--- config.mk ---
export PLATFORM = asap7
export DESIGN_NAME = alu_bist_sequencer
export DESIGN_NICKNAME = d
export VERILOG_FILES = /design/src/rtl/alu_bist_sequencer.sv
export SDC_FILE = /design/constraint.sdc
export NUM_CORES = 1
export LEC_CHECK = 0
export BUFFER_PORTS_ARGS = -buffer_cell BUFx2_ASAP7_75t_R
export CAP_MARGIN = 0
export CORE_MARGIN = 2.5
export CORE_UTILIZATION = 40
export CORNER = BC
export CTS_BUF_LIST = BUFx4_ASAP7_75t_R
export CTS_CLUSTER_DIAMETER = 8
export DETAILED_ROUTE_END_ITERATION = 10
export PLACE_DENSITY = 0.75
export SLEW_MARGIN = 30
export SYNTH_ARGS = -nofsm -noshare
export SYNTH_HDL_FRONTEND = slang
export SYNTH_SLANG_ARGS = --single-unit
--- constraint.sdc ---
# times in ps, capacitances in fF
create_clock -name clk -period 200 [get_ports clk]
set_input_delay 40 -clock clk [delete_from_list [all_inputs] [get_ports clk]]
set_output_delay 40 -clock clk [all_outputs]
set_load 2 [all_outputs]
--- src/rtl/alu_bist_sequencer.sv ---
// Purpose : BIST sequencer for the 8-bit ALU. It drives 40 fixed operand/opcode vectors,
//           captures the result and flags, and folds them into a 20-bit MISR signature.
// Latency : SETTLE_CYCLES+1 cycles per vector, so done rises 40*(SETTLE_CYCLES+1) edges after start.
// Backpres: none. start is sampled only in IDLE/DONE and ignored while a run is in progress.
// Ports   : clk/reset (sync, active-high) | start | A,B,S -> ALU | O + 4 flags <- ALU
//           busy, done, pass, signature, vector_index status outputs
module alu_bist_sequencer #(
  parameter int          SETTLE_CYCLES = 2,        // legal 1..15
  parameter logic [19:0] EXPECTED_SIG  = 20'h00000
) (
  input  logic        clk,
  input  logic        reset,
  input  logic        start,
  output logic [7:0]  A,
  output logic [7:0]  B,
  output logic [2:0]  S,
  input  logic [15:0] O,
  input  logic        zeroFlag,
  input  logic        carryFlag,
  input  logic        signFlag,
  input  logic        overflowFlag,
  output logic        busy,
  output logic        done,
  output logic        pass,
  output logic [19:0] signature,
  output logic [5:0]  vector_index
);

  typedef enum logic [1:0] {IDLE, DRIVE, CAPTURE, DONE} state_t;

  localparam logic [3:0] CNT_LAST = 4'(SETTLE_CYCLES - 1);
  localparam logic [5:0] IDX_LAST = 6'd39;

  state_t      state_q, state_d;
  logic [7:0]  a_q, a_d, b_q, b_d;
  logic [2:0]  s_q, s_d;
  logic [5:0]  idx_q, idx_d;
  logic [3:0]  cnt_q, cnt_d;
  logic [19:0] sig_q, sig_d;
  logic        busy_q, busy_d, done_q, done_d, pass_q, pass_d;
  logic [19:0] cap_dat, misr_next;
  logic [5:0]  idx_inc;

  // Operand pairs; the table index is pair*8 + opcode.
  function automatic logic [7:0] pair_a(input logic [2:0] p);
    case (p)
      3'd1:       pair_a = 8'd5;
      3'd2, 3'd3: pair_a = 8'd127;
      3'd4:       pair_a = 8'd255;
      default:    pair_a = 8'd0;
    endcase
  endfunction

  function automatic logic [7:0] pair_b(input logic [2:0] p);
    case (p)
      3'd1:    pair_b = 8'd7;
      3'd2:    pair_b = 8'd63;
      3'd3:    pair_b = 8'd200;
      3'd4:    pair_b = 8'd255;
      default: pair_b = 8'd0;
    endcase
  endfunction

  assign cap_dat   = {O, zeroFlag, carryFlag, signFlag, overflowFlag};
  // Shift with feedback taps 19 and 16, then fold the captured response in.
  assign misr_next = {sig_q[18:0], sig_q[19] ^ sig_q[16]} ^ cap_dat;
  assign idx_inc   = idx_q + 6'd1;

  always_comb begin
    state_d = state_q;
    a_d     = a_q;
    b_d     = b_q;
    s_d     = s_q;
    idx_d   = idx_q;
    cnt_d   = cnt_q;
    sig_d   = sig_q;
    busy_d  = busy_q;
    done_d  = done_q;
    pass_d  = pass_q;
    case (state_q)
      IDLE, DONE: begin
        if (start) begin
          state_d = DRIVE;
          idx_d   = 6'd0;
          cnt_d   = 4'd0;
          sig_d   = 20'h00000;
          busy_d  = 1'b1;
          done_d  = 1'b0;
          pass_d  = 1'b0;
          a_d     = pair_a(3'd0);
          b_d     = pair_b(3'd0);
          s_d     = 3'd0;
        end
      end
      DRIVE: begin
        cnt_d = cnt_q + 4'd1;
        if (cnt_q == CNT_LAST) state_d = CAPTURE;
      end
      CAPTURE: begin
        sig_d = misr_next;
        if (idx_q == IDX_LAST) begin
          state_d = DONE;
          busy_d  = 1'b0;
          done_d  = 1'b1;
          pass_d  = (misr_next == EXPECTED_SIG);
        end else begin
          state_d = DRIVE;
          idx_d   = idx_inc;
          cnt_d   = 4'd0;
          a_d     = pair_a(idx_inc[5:3]);
          b_d     = pair_b(idx_inc[5:3]);
          s_d     = idx_inc[2:0];
        end
      end
      default: state_d = IDLE;
    endcase
  end

  always_ff @(posedge clk) begin
    if (reset) begin
      state_q <= IDLE;
      a_q     <= 8'd0;
      b_q     <= 8'd0;
      s_q     <= 3'd0;
      idx_q   <= 6'd0;
      cnt_q   <= 4'd0;
      sig_q   <= 20'h00000;
      busy_q  <= 1'b0;
      done_q  <= 1'b0;
      pass_q  <= 1'b0;
    end else begin
      state_q <= state_d;
      a_q     <= a_d;
      b_q     <= b_d;
      s_q     <= s_d;
      idx_q   <= idx_d;
      cnt_q   <= cnt_d;
      sig_q   <= sig_d;
      busy_q  <= busy_d;
      done_q  <= done_d;
      pass_q  <= pass_d;
    end
  end

  assign A            = a_q;
  assign B            = b_q;
  assign S            = s_q;
  assign busy         = busy_q;
  assign done         = done_q;
  assign pass         = pass_q;
  assign signature    = sig_q;
  assign vector_index = idx_q;

endmodule

---- Yosys cells after proc, flatten, opt, wreduce, memory -nomap -nowiden ----
Index checks and enable logic that the tools add are counted.
cells by class
  $mul .................................... 0
  shift operators ......................... 0
  multiplexer cells ....................... 30
  magnitude comparators ................... 0
  reductions and logical operators ........ 10
  add/subtract/negate cells ............... 2
  equal/unequal tests ..................... 13
  bitwise logic cells ..................... 2
  divide/modulo/power cells ............... 0
operator list
  operator                                                               count
  20-bit case mux with 2 select lines                                    1
  8-bit case mux with 2 select lines                                     2
  8-bit case mux with 4 select lines                                     1
  8-bit 2-to-1 mux                                                       3
  8-bit case mux with 3 select lines                                     1
  20-bit zero test                                                       1
  20-bit 2-to-1 mux                                                      1
  20-bit bitwise XOR                                                     1
  6-bit 2-to-1 mux                                                       2
  4-bit case mux with 3 select lines                                     1
  6-bit case mux with 2 select lines                                     1
  4-bit 2-to-1 mux                                                       2
  2-bit inequality test, second input constant                           4
  6-bit by 1-bit adder with 6-bit output, second input constant          1
  3-bit by 2-bit equality test with 1-bit output, second input constant  2
  6-bit equality test, second input constant                             1
  2-bit 2-to-1 mux                                                       3
  3-bit 2-to-1 mux                                                       2
  1-bit case mux with 2 select lines                                     3
  2-bit case mux with 3 select lines                                     1
  3-bit case mux with 2 select lines                                     1
  2-bit AND reduction                                                    3
  3-bit AND reduction                                                    2
  1-bit 2-to-1 mux                                                       5
  other kinds (10)                                                       12
storage, ports and cells
  memories ................................ 0
  output and inout bits ................... 48
  memory bits (read-only) ................. 0
  RAM bits ................................ 0
  flip-flop bits (word level) ............. 54
  latch bits .............................. 0

---- Logic depth before layout (Yosys ltp) ----
Gate-level depths: netlist (run 1).
  depth after elaboration ................. 6
  depth in mapped cells ................... 7

---- Least setup slack after synthesis (run 1) ----
Ideal clock, no wire load.
  path type ............................... reg2reg
  start ................................... reg S[1] (netlist name)
  end ..................................... reg a_q[6] (netlist: A[6])
  path buffers ............................ 2
  library setup time ...................... 15.3 ps
  stages on the path, launching flop included .. 8
  arrival ................................. 172.7 ps
  slack ................................... 12.0 ps
  clock period less this slack ............ 188.0 ps
  cells stage by stage .................... DFFHQNx1 -> BUFx6f -> OR3x1 -> OR4x1 -> OA21x2 -> BUFx6f -> NOR2x2 -> AO32x2
RTL lines
  what                  line  text
  end signal, assigned  122   a_q <= 8'd0;
  end signal, assigned  133   a_q <= a_d;
  end, declared         35    logic [7:0] a_q, a_d, b_q, b_d;

---- Worst setup path after layout (run 1) ----
  start ................................... reg idx_q[2] (netlist: vector_index[2])
  end ..................................... reg b_q[6] (netlist: B[6])
on the way
  word-level cells in the longest chain between the ends .. 5
  elaborated cells on any way between the ends .. 11
  those cells by class .................... add/sub (1); eq/ne (6); mux (3); reduce/logical (1)
RTL lines
  what                                               line  text
  start, declared                                    37    logic [5:0] idx_q, idx_d;
  start signal, assigned                             136   idx_q <= idx_d;
  6-bit by 1-bit adder with 6-bit output             67    assign idx_inc = idx_q + 6'd1;
  3-bit equality test, or another cell as far along  55    case (p)
  8-bit case mux with 4 select lines                 55
  8-bit 2-to-1 mux                                   101   if (idx_q == IDX_LAST) begin
  8-bit case mux with 2 select lines                 80    case (state_q)
  end signal, assigned                               123   b_q <= 8'd0;
  end signal, assigned                               134   b_q <= b_d;
  end, declared                                      35
Parallel ways exist; a longest one is shown, timed or not. The select of a mux whose other input is x is not followed.
A chain may end at the register's enable or synchronous reset.

==> reports/qor.txt, run 1 <==
Vias in the first global route: 2319
Required time of the critical path: 236 ps
Die Ht: 14.2 um
Syn Area/Cell: 0.128 um2
Area Overhead vs Synth: 18.9%
Crit Path Max Fanout: 8
Placer Congestion: 0.591
Yosys cell types: 34
Die Width: 14.2 um
First DRT Iteration DRCs: 45
Max-slew violation count: 0
Yosys warning count: 1
Vias per Instance: 6.11
Yosys reg bits: 41
Slew margin rel.: 79.7%
Top post-synthesis cells by count: 41 x DFFHQNx1, 41 x INVx1, 23 x AND2x2
Antenna fix cells: 0
Synth top area cells: DFFHQNx1 35%, OAI22x1 9.0%, XOR2x2 8.9%
# IOs: 71
Crit path kind: flop to flop
Peak supply drop: 0.00429 V
Clock power share: 26.5%
DP Wirelength: 625 um
P_sw: 207 uW
Setup bufs post-CTS: 0
Hold Crit Class: input port to flop
Min Hold Slack: 12.2 ps
Max-cap check violation count: 0
CTS Root Cell: BUFx4
IO buf count: 70
Final setup viols: 0
Outcome: finished clean
Sw frac: 30.7%
Rows: 33
Routed vias: 2415
Post-synth top flop: DFFHQNx1
LEAKAGE: 26.0 nW
Register area share after synthesis: 35.0%
First-pass iteration count of the detailed router: 4
CTS buffer count: 5
Setup ws final: 9.30 ps
Drt drc: 0
Async SR Flop Fraction: 0%
Antenna viol nets, final: 0
Synthesized area: 34.2 um2
CTS tree: done
Min cycle time layout: 191 ps
Fin crit share: 95.4%
Unrepaired setup endpoints after global routing: no
CP startpoint kind: flop
Hold Violations, Final: 0
CP arrival: 226 ps
Resized Gates After CTS: 0
Routed wire length: 759 um
Syn Inst Count: 267
Initial Utilization: 41.8%
Crit path capture type: flop
Sequential share of power: 50.4%
Layout cell share with drive strength beyond 1: 48.3%
Combinational Power Share: 23.1%
Clk pin slew, worst setup/hold paths: 19 ps
Worst skew pair latency: 43 ps
Clock skew: 2.56 ps
First-pass GRT wire length: 1180 um
Worst reg2reg path depth: 5
Flop2flop setup slack: 9 ps
Setup_tns: 0 ps
Clock sink count: 41
Overflow after GRT: 0
H-tree depth: 2
F_max: 5240 MHz
GRT Total Usage: 4.56%
Post-Syn Nets: 290
Longest Clk Path Bufs: 2
# hold bufs at CTS: 0
Wire per inst: 1.92 um
Die ar.: 203 um2
Post-synth top area cell: DFFHQNx1
Core Area: 81.8 um2
Pwr/cell area: 16500 nW/um2
Hold Crit Depth: 2
Worst slack at placement: 8.01 ps
# nets final: 351
Pin count of the biggest net entering global routing: 25
Pin slew with the least headroom to its limit: 64.9 ps
Synth top area share: 35.0%
Total chip power: 672 uW
Internal power: 465 uW
-- final timing paths --
path | to | start
setup / recovery | B[6] | vector_index[2]
hold / removal | vector_index[3] | reset
setup reg to reg | B[6] | vector_index[2]
hold reg to reg | done | done
-- power by group through the flow --
stage	registers (mW)	clock network (mW)	logic, mW
after floorplan	0.347	0	0.131
after global placement	0.351	0	0.156
after detailed placement	0.351	0	0.156
after CTS	0.339	0.181	0.157
after global routing	0.339	0.189	0.163
final	0.339	0.178	0.156
-- critical path, cell delays in order (launching register included) --
cell and delay (ps):
DFFHQNx1 49, OR3x1 30, OR4x1 32, OA21x2 31, NOR2x2 16, AO32x2 25
-- final cells by class --
cell class | instances | area (um2)
Clock buffer | 5 | 0.510
Sequential cell | 41 | 12.0
Clock inverter | 3 | 0.219
Tap cell | 66 | 1.92
Timing Repair Buffer | 81 | 6.12
Fill cell | 468 | 41.2
Multi-Input combinational cell | 155 | 17.9
Inverter | 44 | 1.97
-- per-layer routing --
| metal | vias to the layer above | GRT usage [%] | wire length, um |
|---|---|---|---|
| M5 | 0 | 2.40 | 58 |
| M2 | 1243 | 9.33 | 288 |
| M7 | - | 0 | 0 |
| M3 | 144 | 8.18 | 312 |
| M4 | 33 | 2.57 | 99 |
| M1 | 995 | - | - |
| M6 | 0 | 0 | 0 |
-- placed cells by master, fill, tap and decap left out, drive strengths merged, types with 2 or more instances in the layout --
master	synthesis	routed
BUF	27	86
INV	44	47
DFFHQN	41	41
AND2	23	23
OAI22	21	21
XOR2	19	19
AO21	12	12
OR3	10	10
AND4	10	10
NOR2	10	10
OA21	8	8
AOI21	6	6
AND3	5	5
NAND2	5	5
XNOR2	4	4
OR4	3	3
AO32	3	3
OAI21	3	3
AND5	2	2
OA211	2	2
OR2	2	2
AOI22	2	2
-- flip-flops by register name, summed over array words and instances (netlist names) --
| register | cells |
|---|---|
| signature | 20 |
| cnt_q | 4 |
| vector_index | 4 |
| A | 3 |
| B | 3 |
| S | 2 |
| state_q | 2 |
| busy | 1 |
| done | 1 |
| pass | 1 |
-- cell families (layout without fill, tap and decap cells) --
logic type / count (synthesis) / in the layout / share of synthesized area, %
compound gates: 60 / 60 / 21.6
xor+xnor: 23 / 23 / 10.8
fa+ha+maj: 1 / 1 / 0.384
buf+inv: 71 / 133 / 12.5
flops: 41 / 41 / 35.0
simple gates: 71 / 71 / 19.7
-- through the flow --
| stage | instance area [um2] | cells | utilization [%] |
|---|---|---|---|
| finish | 40.6 | 395 | 49.7 |
| global route | 40.6 | 395 | 49.7 |
| global placement | 39.9 | 387 | 48.8 |
| detailed placement | 39.9 | 387 | 48.8 |
| floorplan | 34.2 | 267 | - |
| CTS | 40.6 | 395 | 49.7 |
(Power assumes the default switching activity.)
==> inputs of run 2 (changes only) <==
Settings changed: PLACE_DENSITY 0.75 to unset.
==> run 2 against run 1 <==
Flip-flop and latch count unchanged. First-iteration DRC count increased by 18%. Clock skew increased by 0.12 ps. Sequential share of layout area is essentially flat. Critical endpoint unchanged.
==> reports/qor.txt, run 2 (synthesis gave the netlist of run 1 again) <==
Placer Congestion: 0.550 (-7.0%)
CP startpoint kind: flop
Clock power share: 26.4% (about the same)
Crit path kind: flop to flop
Commonest non-fill, non-tap cell in the layout: BUFx2
Pwr/cell area: 16500 nW/um2 (about the same)
# IOs: 71 (unchanged)
DP Wirelength: 622 um (-0.48%)
Max-slew violation count: 0 (unchanged)
Clock sink count: 41 (unchanged)
Most frequent cells in the layout: 70 x BUFx2, 41 x DFFHQNx1, 41 x INVx1, 23 x AND2x2, 21 x OAI22x1
Clock skew: 2.69 ps (+0.122 ps)
GRT Total Usage: 4.58% (+0.022 points)
Vias per Instance: 6.10 (-0.25%)
Crit-path cells: OR3x1 -> OR4x1 -> OA21x2 -> NOR2x2 -> AO32x2
Antenna viol nets, final: 0 (unchanged)
Rows: 33 (unchanged)
Largest stage delay on the critical path: 46 ps (-3 ps)
Core Area: 81.8 um2 (unchanged)
Flop2flop setup slack: 12 ps (+3 ps)
Post-layout util: 49.8% (+0.071 points)
# nets final: 351 (unchanged)
Routed wire length: 760 um (+0.13%)
Hold Crit Class: input port to flop
Area Overhead vs Synth: 19.1%
Fin crit share: 94.0% (-1.4 points)
Slew margin rel.: 80.1% (+0.42 points)
Final setup viols: 0 (unchanged)
Clk pin slew, worst setup/hold paths: 21 ps (+2 ps)
CTS Root Cell: BUFx4
Routed vias: 2409 (-0.25%)
Placed Area: 40.0 um2 (+0.15%)
CP arrival: 223 ps (-3 ps)
Vias in the first global route: 2364 (+1.9%)
Resized Gates After CTS: 0 (unchanged)
Pin count of the biggest net entering global routing: 25 (unchanged)
Drt drc: 0 (unchanged)
Longest Clk Path Bufs: 2 (unchanged)
Crit path capture type: flop
Initial Utilization: 41.8% (unchanged)
Wire per inst: 1.92 um (+0.13%)
Worst path slowest cell: DFFHQNx1
# hold bufs at CTS: 0 (unchanged)
First-pass iteration count of the detailed router: 3 (-1)
Pin slew with the least headroom to its limit: 63.6 ps (-1.35 ps)
Sequential share of power: 50.4% (about the same)
First DRT Iteration DRCs: 53 (+18%)
LEAKAGE: 26.0 nW (+0.15%)
Die Ht: 14.2 um (unchanged)
Peak supply drop: 0.00463 V (+7.9%)
Worst skew pair latency: 44 ps (about the same)
Buf+Inv Stages, Crit Path: 0 (unchanged)
Combinational Power Share: 23.2% (about the same)
M4 WL post-DR: 64 um (-35%)
Antenna fix cells: 0 (unchanged)
F_max: 5320 MHz (+1.5%)
Fill cells: 475 (+1.5%)
Die Width: 14.2 um (unchanged)
Max-cap check violation count: 0 (unchanged)
CP top delay family: simple AND/OR/NAND/NOR gates
Internal power: 467 uW (+0.23%)
Largest register FFs: 20 (unchanged)
Required time of the critical path: 235 ps (about the same)
H-tree depth: 2 (unchanged)
Die ar.: 203 um2 (unchanged)
Routed wl M3: 334 um (+7.1%)
Wl on M2: 306 um (+6.3%)
P_sw: 206 uW (-0.25%)
Setup bufs post-CTS: 0 (unchanged)
CTS buffer count: 5 (unchanged)
Outcome: finished clean
Hold Violations, Final: 0 (unchanged)
Min cycle time layout: 188 ps (-2.75 ps)
Setup_tns: 0 ps (unchanged)
First-pass GRT wire length: 1210 um (+2.5%)
Overflow after GRT: 0 (unchanged)
Sw frac: 30.6% (-0.10 points)
Crit Path Max Fanout: 8 (unchanged)
Final Instance Area: 40.7 um2 (+0.14%)
Layout cell share with drive strength beyond 1: 48.3% (unchanged)
IO buf count: 70 (unchanged)
Unrepaired setup endpoints after global routing: no
CTS tree: done
Min Hold Slack: 13.7 ps (+1.49 ps)
[run 2: cell types whose count changed in the layout (fill, tap and decap cells not counted)]
cell    change
BUFx3       -1
BUFx6f      +1
[run 2: routing by layer]
layer	vias up	track usage [%]	part of all wire (%)
M7	-	0	0
M4	45	1.58	8.4
M1	995	-	-
M3	120	8.60	44
M2	1249	9.94	40
M5	0	2.28	7.2
M6	0	0	0
[run 2: worst paths after layout]
check | from | to | cells past startpoint
setup / recovery | vector_index[2] | B[6] | 5
hold / removal | reset | done | 2
setup reg to reg | vector_index[2] | B[6] | 5
hold reg to reg | done | done | 2
[run 2: area by class of cell]
| class | count | area (um2) | share of cell area (%) |
|---|---|---|---|
| inverter | 44 | 1.97 | 4.84 |
| tap | 66 | 1.92 | 4.73 |
| clock buffer | 5 | 0.510 | 1.25 |
| timing repair buffer | 81 | 6.18 | 15.2 |
| sequential | 41 | 12.0 | 29.4 |
| multi-input combinational | 155 | 17.9 | 44.1 |
| clock inverter | 3 | 0.219 | 0.537 |
[run 2: through the flow]
step / worst slack [ps] / power, mW / instances
2_1_floorplan: 12.0 / 0.478 / 267
3_3_place_gp: 13.3 / 0.509 / 387
3_5_place_dp: 10.7 / 0.509 / 387
4_1_cts: 14.7 / 0.678 / 395
5_1_grt: 9.74 / 0.692 / 395
6_report: 12.1 / 0.673 / 395
[run 2: power groups by stage]
stage / logic (mW) / clock network [mW] / registers, mW
2_1_floorplan: 0.131 / 0 / 0.347
3_3_place_gp: 0.158 / 0 / 0.351
3_5_place_dp: 0.158 / 0 / 0.351
4_1_cts: 0.159 / 0.180 / 0.339
5_1_grt: 0.165 / 0.188 / 0.340
6_report: 0.156 / 0.178 / 0.339
==> inputs of run 3 (changes only) <==
Settings changed: GPL_TIMING_DRIVEN set to 0.
==> run 3 against run 2 <==
Routed wire length grew 0.13%. Combinational power grew 5%. Register-to-register slack got worse by 5 ps. Die area stayed put. Clock-buffer cell count grew 1. Sequential power is essentially flat. Power is 2.3% higher. Largest cell class unchanged.
==> reports/qor.txt, run 3 (synthesis gave the netlist of run 1 again) <==
Clock skew: 2.82 ps (+0.131 ps)
CTS buffer count: 5 (unchanged)
DP Cell Count: 402 (+3.9%)
Required time of the critical path: 236 ps (about the same)
Hold path start: reset
Die Ht: 14.2 um (unchanged)
Min cycle time layout: 193 ps (+5.00 ps)
First DRT Iteration DRCs: 63 (+19%)
CTS tree: done
Fin cells: 411 (+4.1%)
Flop2flop setup slack: 7 ps (-5 ps)
Worst path slowest cell: DFFHQNx1
Hold endpoint: busy
Crit Path Max Fanout: 8 (unchanged)
Fin crit share: 96.5% (+2.5 points)
Die Width: 14.2 um (unchanged)
Drt drc: 0 (unchanged)
Worst skew pair latency: 43 ps (about the same)
Antenna viol nets, final: 0 (unchanged)
Total chip power: 688 uW (+2.3%)
Pwr/cell area: 16400 nW/um2 (-0.87%)
Worst reg2reg path depth: 7 (+2)
Peak supply drop: 0.00532 V (+15%)
Wire per inst: 1.85 um (-3.8%)
Post-layout util: 51.3% (+1.6 points)
Die ar.: 203 um2 (unchanged)
CP most frequent cell: BUFx6f
CP top delay family: simple AND/OR/NAND/NOR gates
Initial Utilization: 41.8% (unchanged)
Sw frac: 30.1% (-0.58 points)
IO buf count: 69 (-1.4%)
CP startpoint kind: flop
Vias in the first global route: 2352 (-0.51%)
Routed vias: 2468 (+2.4%)
F_max: 5180 MHz (-2.6%)
Overflow after GRT: 0 (unchanged)
LEAKAGE: 27.4 nW (+5.2%)
Clock sink count: 41 (unchanged)
Final Instance Area: 42.0 um2 (+3.2%)
Crit path kind: flop to flop
Clock power share: 27.3% (+0.9 points)
Final setup viols: 0 (unchanged)
Buf+Inv Stages, Crit Path: 2 (+2)
Hold Violations, Final: 0 (unchanged)
Hold Crit Class: input port to flop
CP arrival: 229 ps (+6 ps)
# IOs: 71 (unchanged)
Unrepaired setup endpoints after global routing: no
Sequential share of power: 48.8% (-1.6 points)
Vias per Instance: 6.00 (-1.5%)
Crit path capture type: flop
Largest stage delay on the critical path: 39 ps (-7 ps)
# nets final: 367 (+4.6%)
Commonest non-fill, non-tap cell in the layout: BUFx2
Core Area: 81.8 um2 (unchanged)
Longest Clk Path Bufs: 2 (unchanged)
Placer Congestion: 0.544 (-0.96%)
CTS Root Cell: BUFx4
Max-slew violation count: 0 (unchanged)
Crit-path cells: BUFx6f -> OR3x1 -> OR4x1 -> OA21x2 -> BUFx6f -> NOR2x2 -> AO32x2
Internal power: 481 uW (+3.1%)
Slew margin rel.: 84.2% (+4.0 points)
Outcome: finished clean
Setup_tns: 0 ps (unchanged)
H-tree depth: 2 (unchanged)
Placed Area: 41.1 um2 (+2.9%)
Max-cap check violation count: 0 (unchanged)
Clk pin slew, worst setup/hold paths: 19 ps (about the same)
Routed wire length: 761 um (+0.13%)
P_sw: 207 uW (+0.36%)
Pin count of the biggest net entering global routing: 14 (-44%)
Rows: 33 (unchanged)
Antenna fix cells: 0 (unchanged)
Combinational Power Share: 23.9% (+0.7 points)
Largest register FFs: 20 (unchanged)
DP Wirelength: 622 um (about the same)
Reg-to-reg endpoint: B[5]
First-pass GRT wire length: 1190 um (-1.8%)
# hold bufs at CTS: 0 (unchanged)
Area Overhead vs Synth: 22.9%
First-pass iteration count of the detailed router: 4 (+1)
Pin slew with the least headroom to its limit: 50.7 ps (-12.9 ps)
Hold Crit Depth: 3 (+1)
Layout cell share with drive strength beyond 1: 50.7% (+2.4 points)
FF-to-FF Start: S[0]
Worst path depth: 7 (+2)
GRT Total Usage: 4.53% (-0.046 points)
Most frequent cells in the layout: 89 x BUFx2, 41 x DFFHQNx1, 41 x INVx1, 23 x AND2x2, 21 x OAI22x1
run 3: cell count changes in the layout (fill, tap and decap cells not counted), sizes merged:
cell,change
BUF,+17
INV,-1
run 3: worst max path at each step:
| stage | from | to |
|---|---|---|
| after global placement | S[1] | B[5] |
| after global routing | S[0] | B[5] |
| after CTS | S[0] | B[5] |
| final | S[0] | B[5] |
| after detailed placement | S[0] | B[5] |
| after floorplan | S[1] | A[6] |
run 3: what timing repair did:
action                                  in CTS  in global routing
setup buffers                                0                  1
resized for setup                            0                  0
endpoints found under the setup margin       0                  2
run 3: metal layers:
metal	wire length (um)	global-route usage [%]	vias to the layer above	part of all wire, %
M5	51	2.06	0	6.7
M2	309	9.57	1279	41
M6	0	0	0	0
M4	63	1.76	44	8.3
M1	-	-	1027	-
M7	0	0	-	0
M3	336	8.74	118	44
run 3: final cells by class:
| type | instances | area (um2) |
|---|---|---|
| buffer | 27 | 2.30 |
| clock buffer | 6 | 0.612 |
| clock inverter | 2 | 0.175 |
| fill | 510 | 39.8 |
| inverter | 44 | 1.97 |
| multi-input combinational | 155 | 17.9 |
| sequential | 41 | 12.0 |
| tap | 66 | 1.92 |
| timing repair buffer | 70 | 5.12 |
run 3: stage by stage:
stage          setup WS (ps)  hold slack [ps]
6_report                7.05             19.0
5_1_grt                 1.56             19.3
4_1_cts                 5.46             18.6
3_5_place_dp            2.21             47.9
3_3_place_gp            1.72             47.2
2_1_floorplan           12.0             44.2
run 3: power by group through the flow:
stage               registers [mW]  clock network, mW  logic, mW
floorplan                    0.347                  0      0.131
global placement             0.348                  0      0.165
detailed placement           0.348                  0      0.165
CTS                          0.336              0.191      0.166
global route                 0.337              0.199      0.172
finish                       0.336              0.188      0.164
run 3: worst register-to-register path, delay by kind of cell (launching register included):
kind | cells | stage delay [ps]
and+or+nand+nor | 3 | 71
AOI/OAI and AO/OA | 2 | 44
DFF | 1 | 39
buffers and inverters | 2 | 33
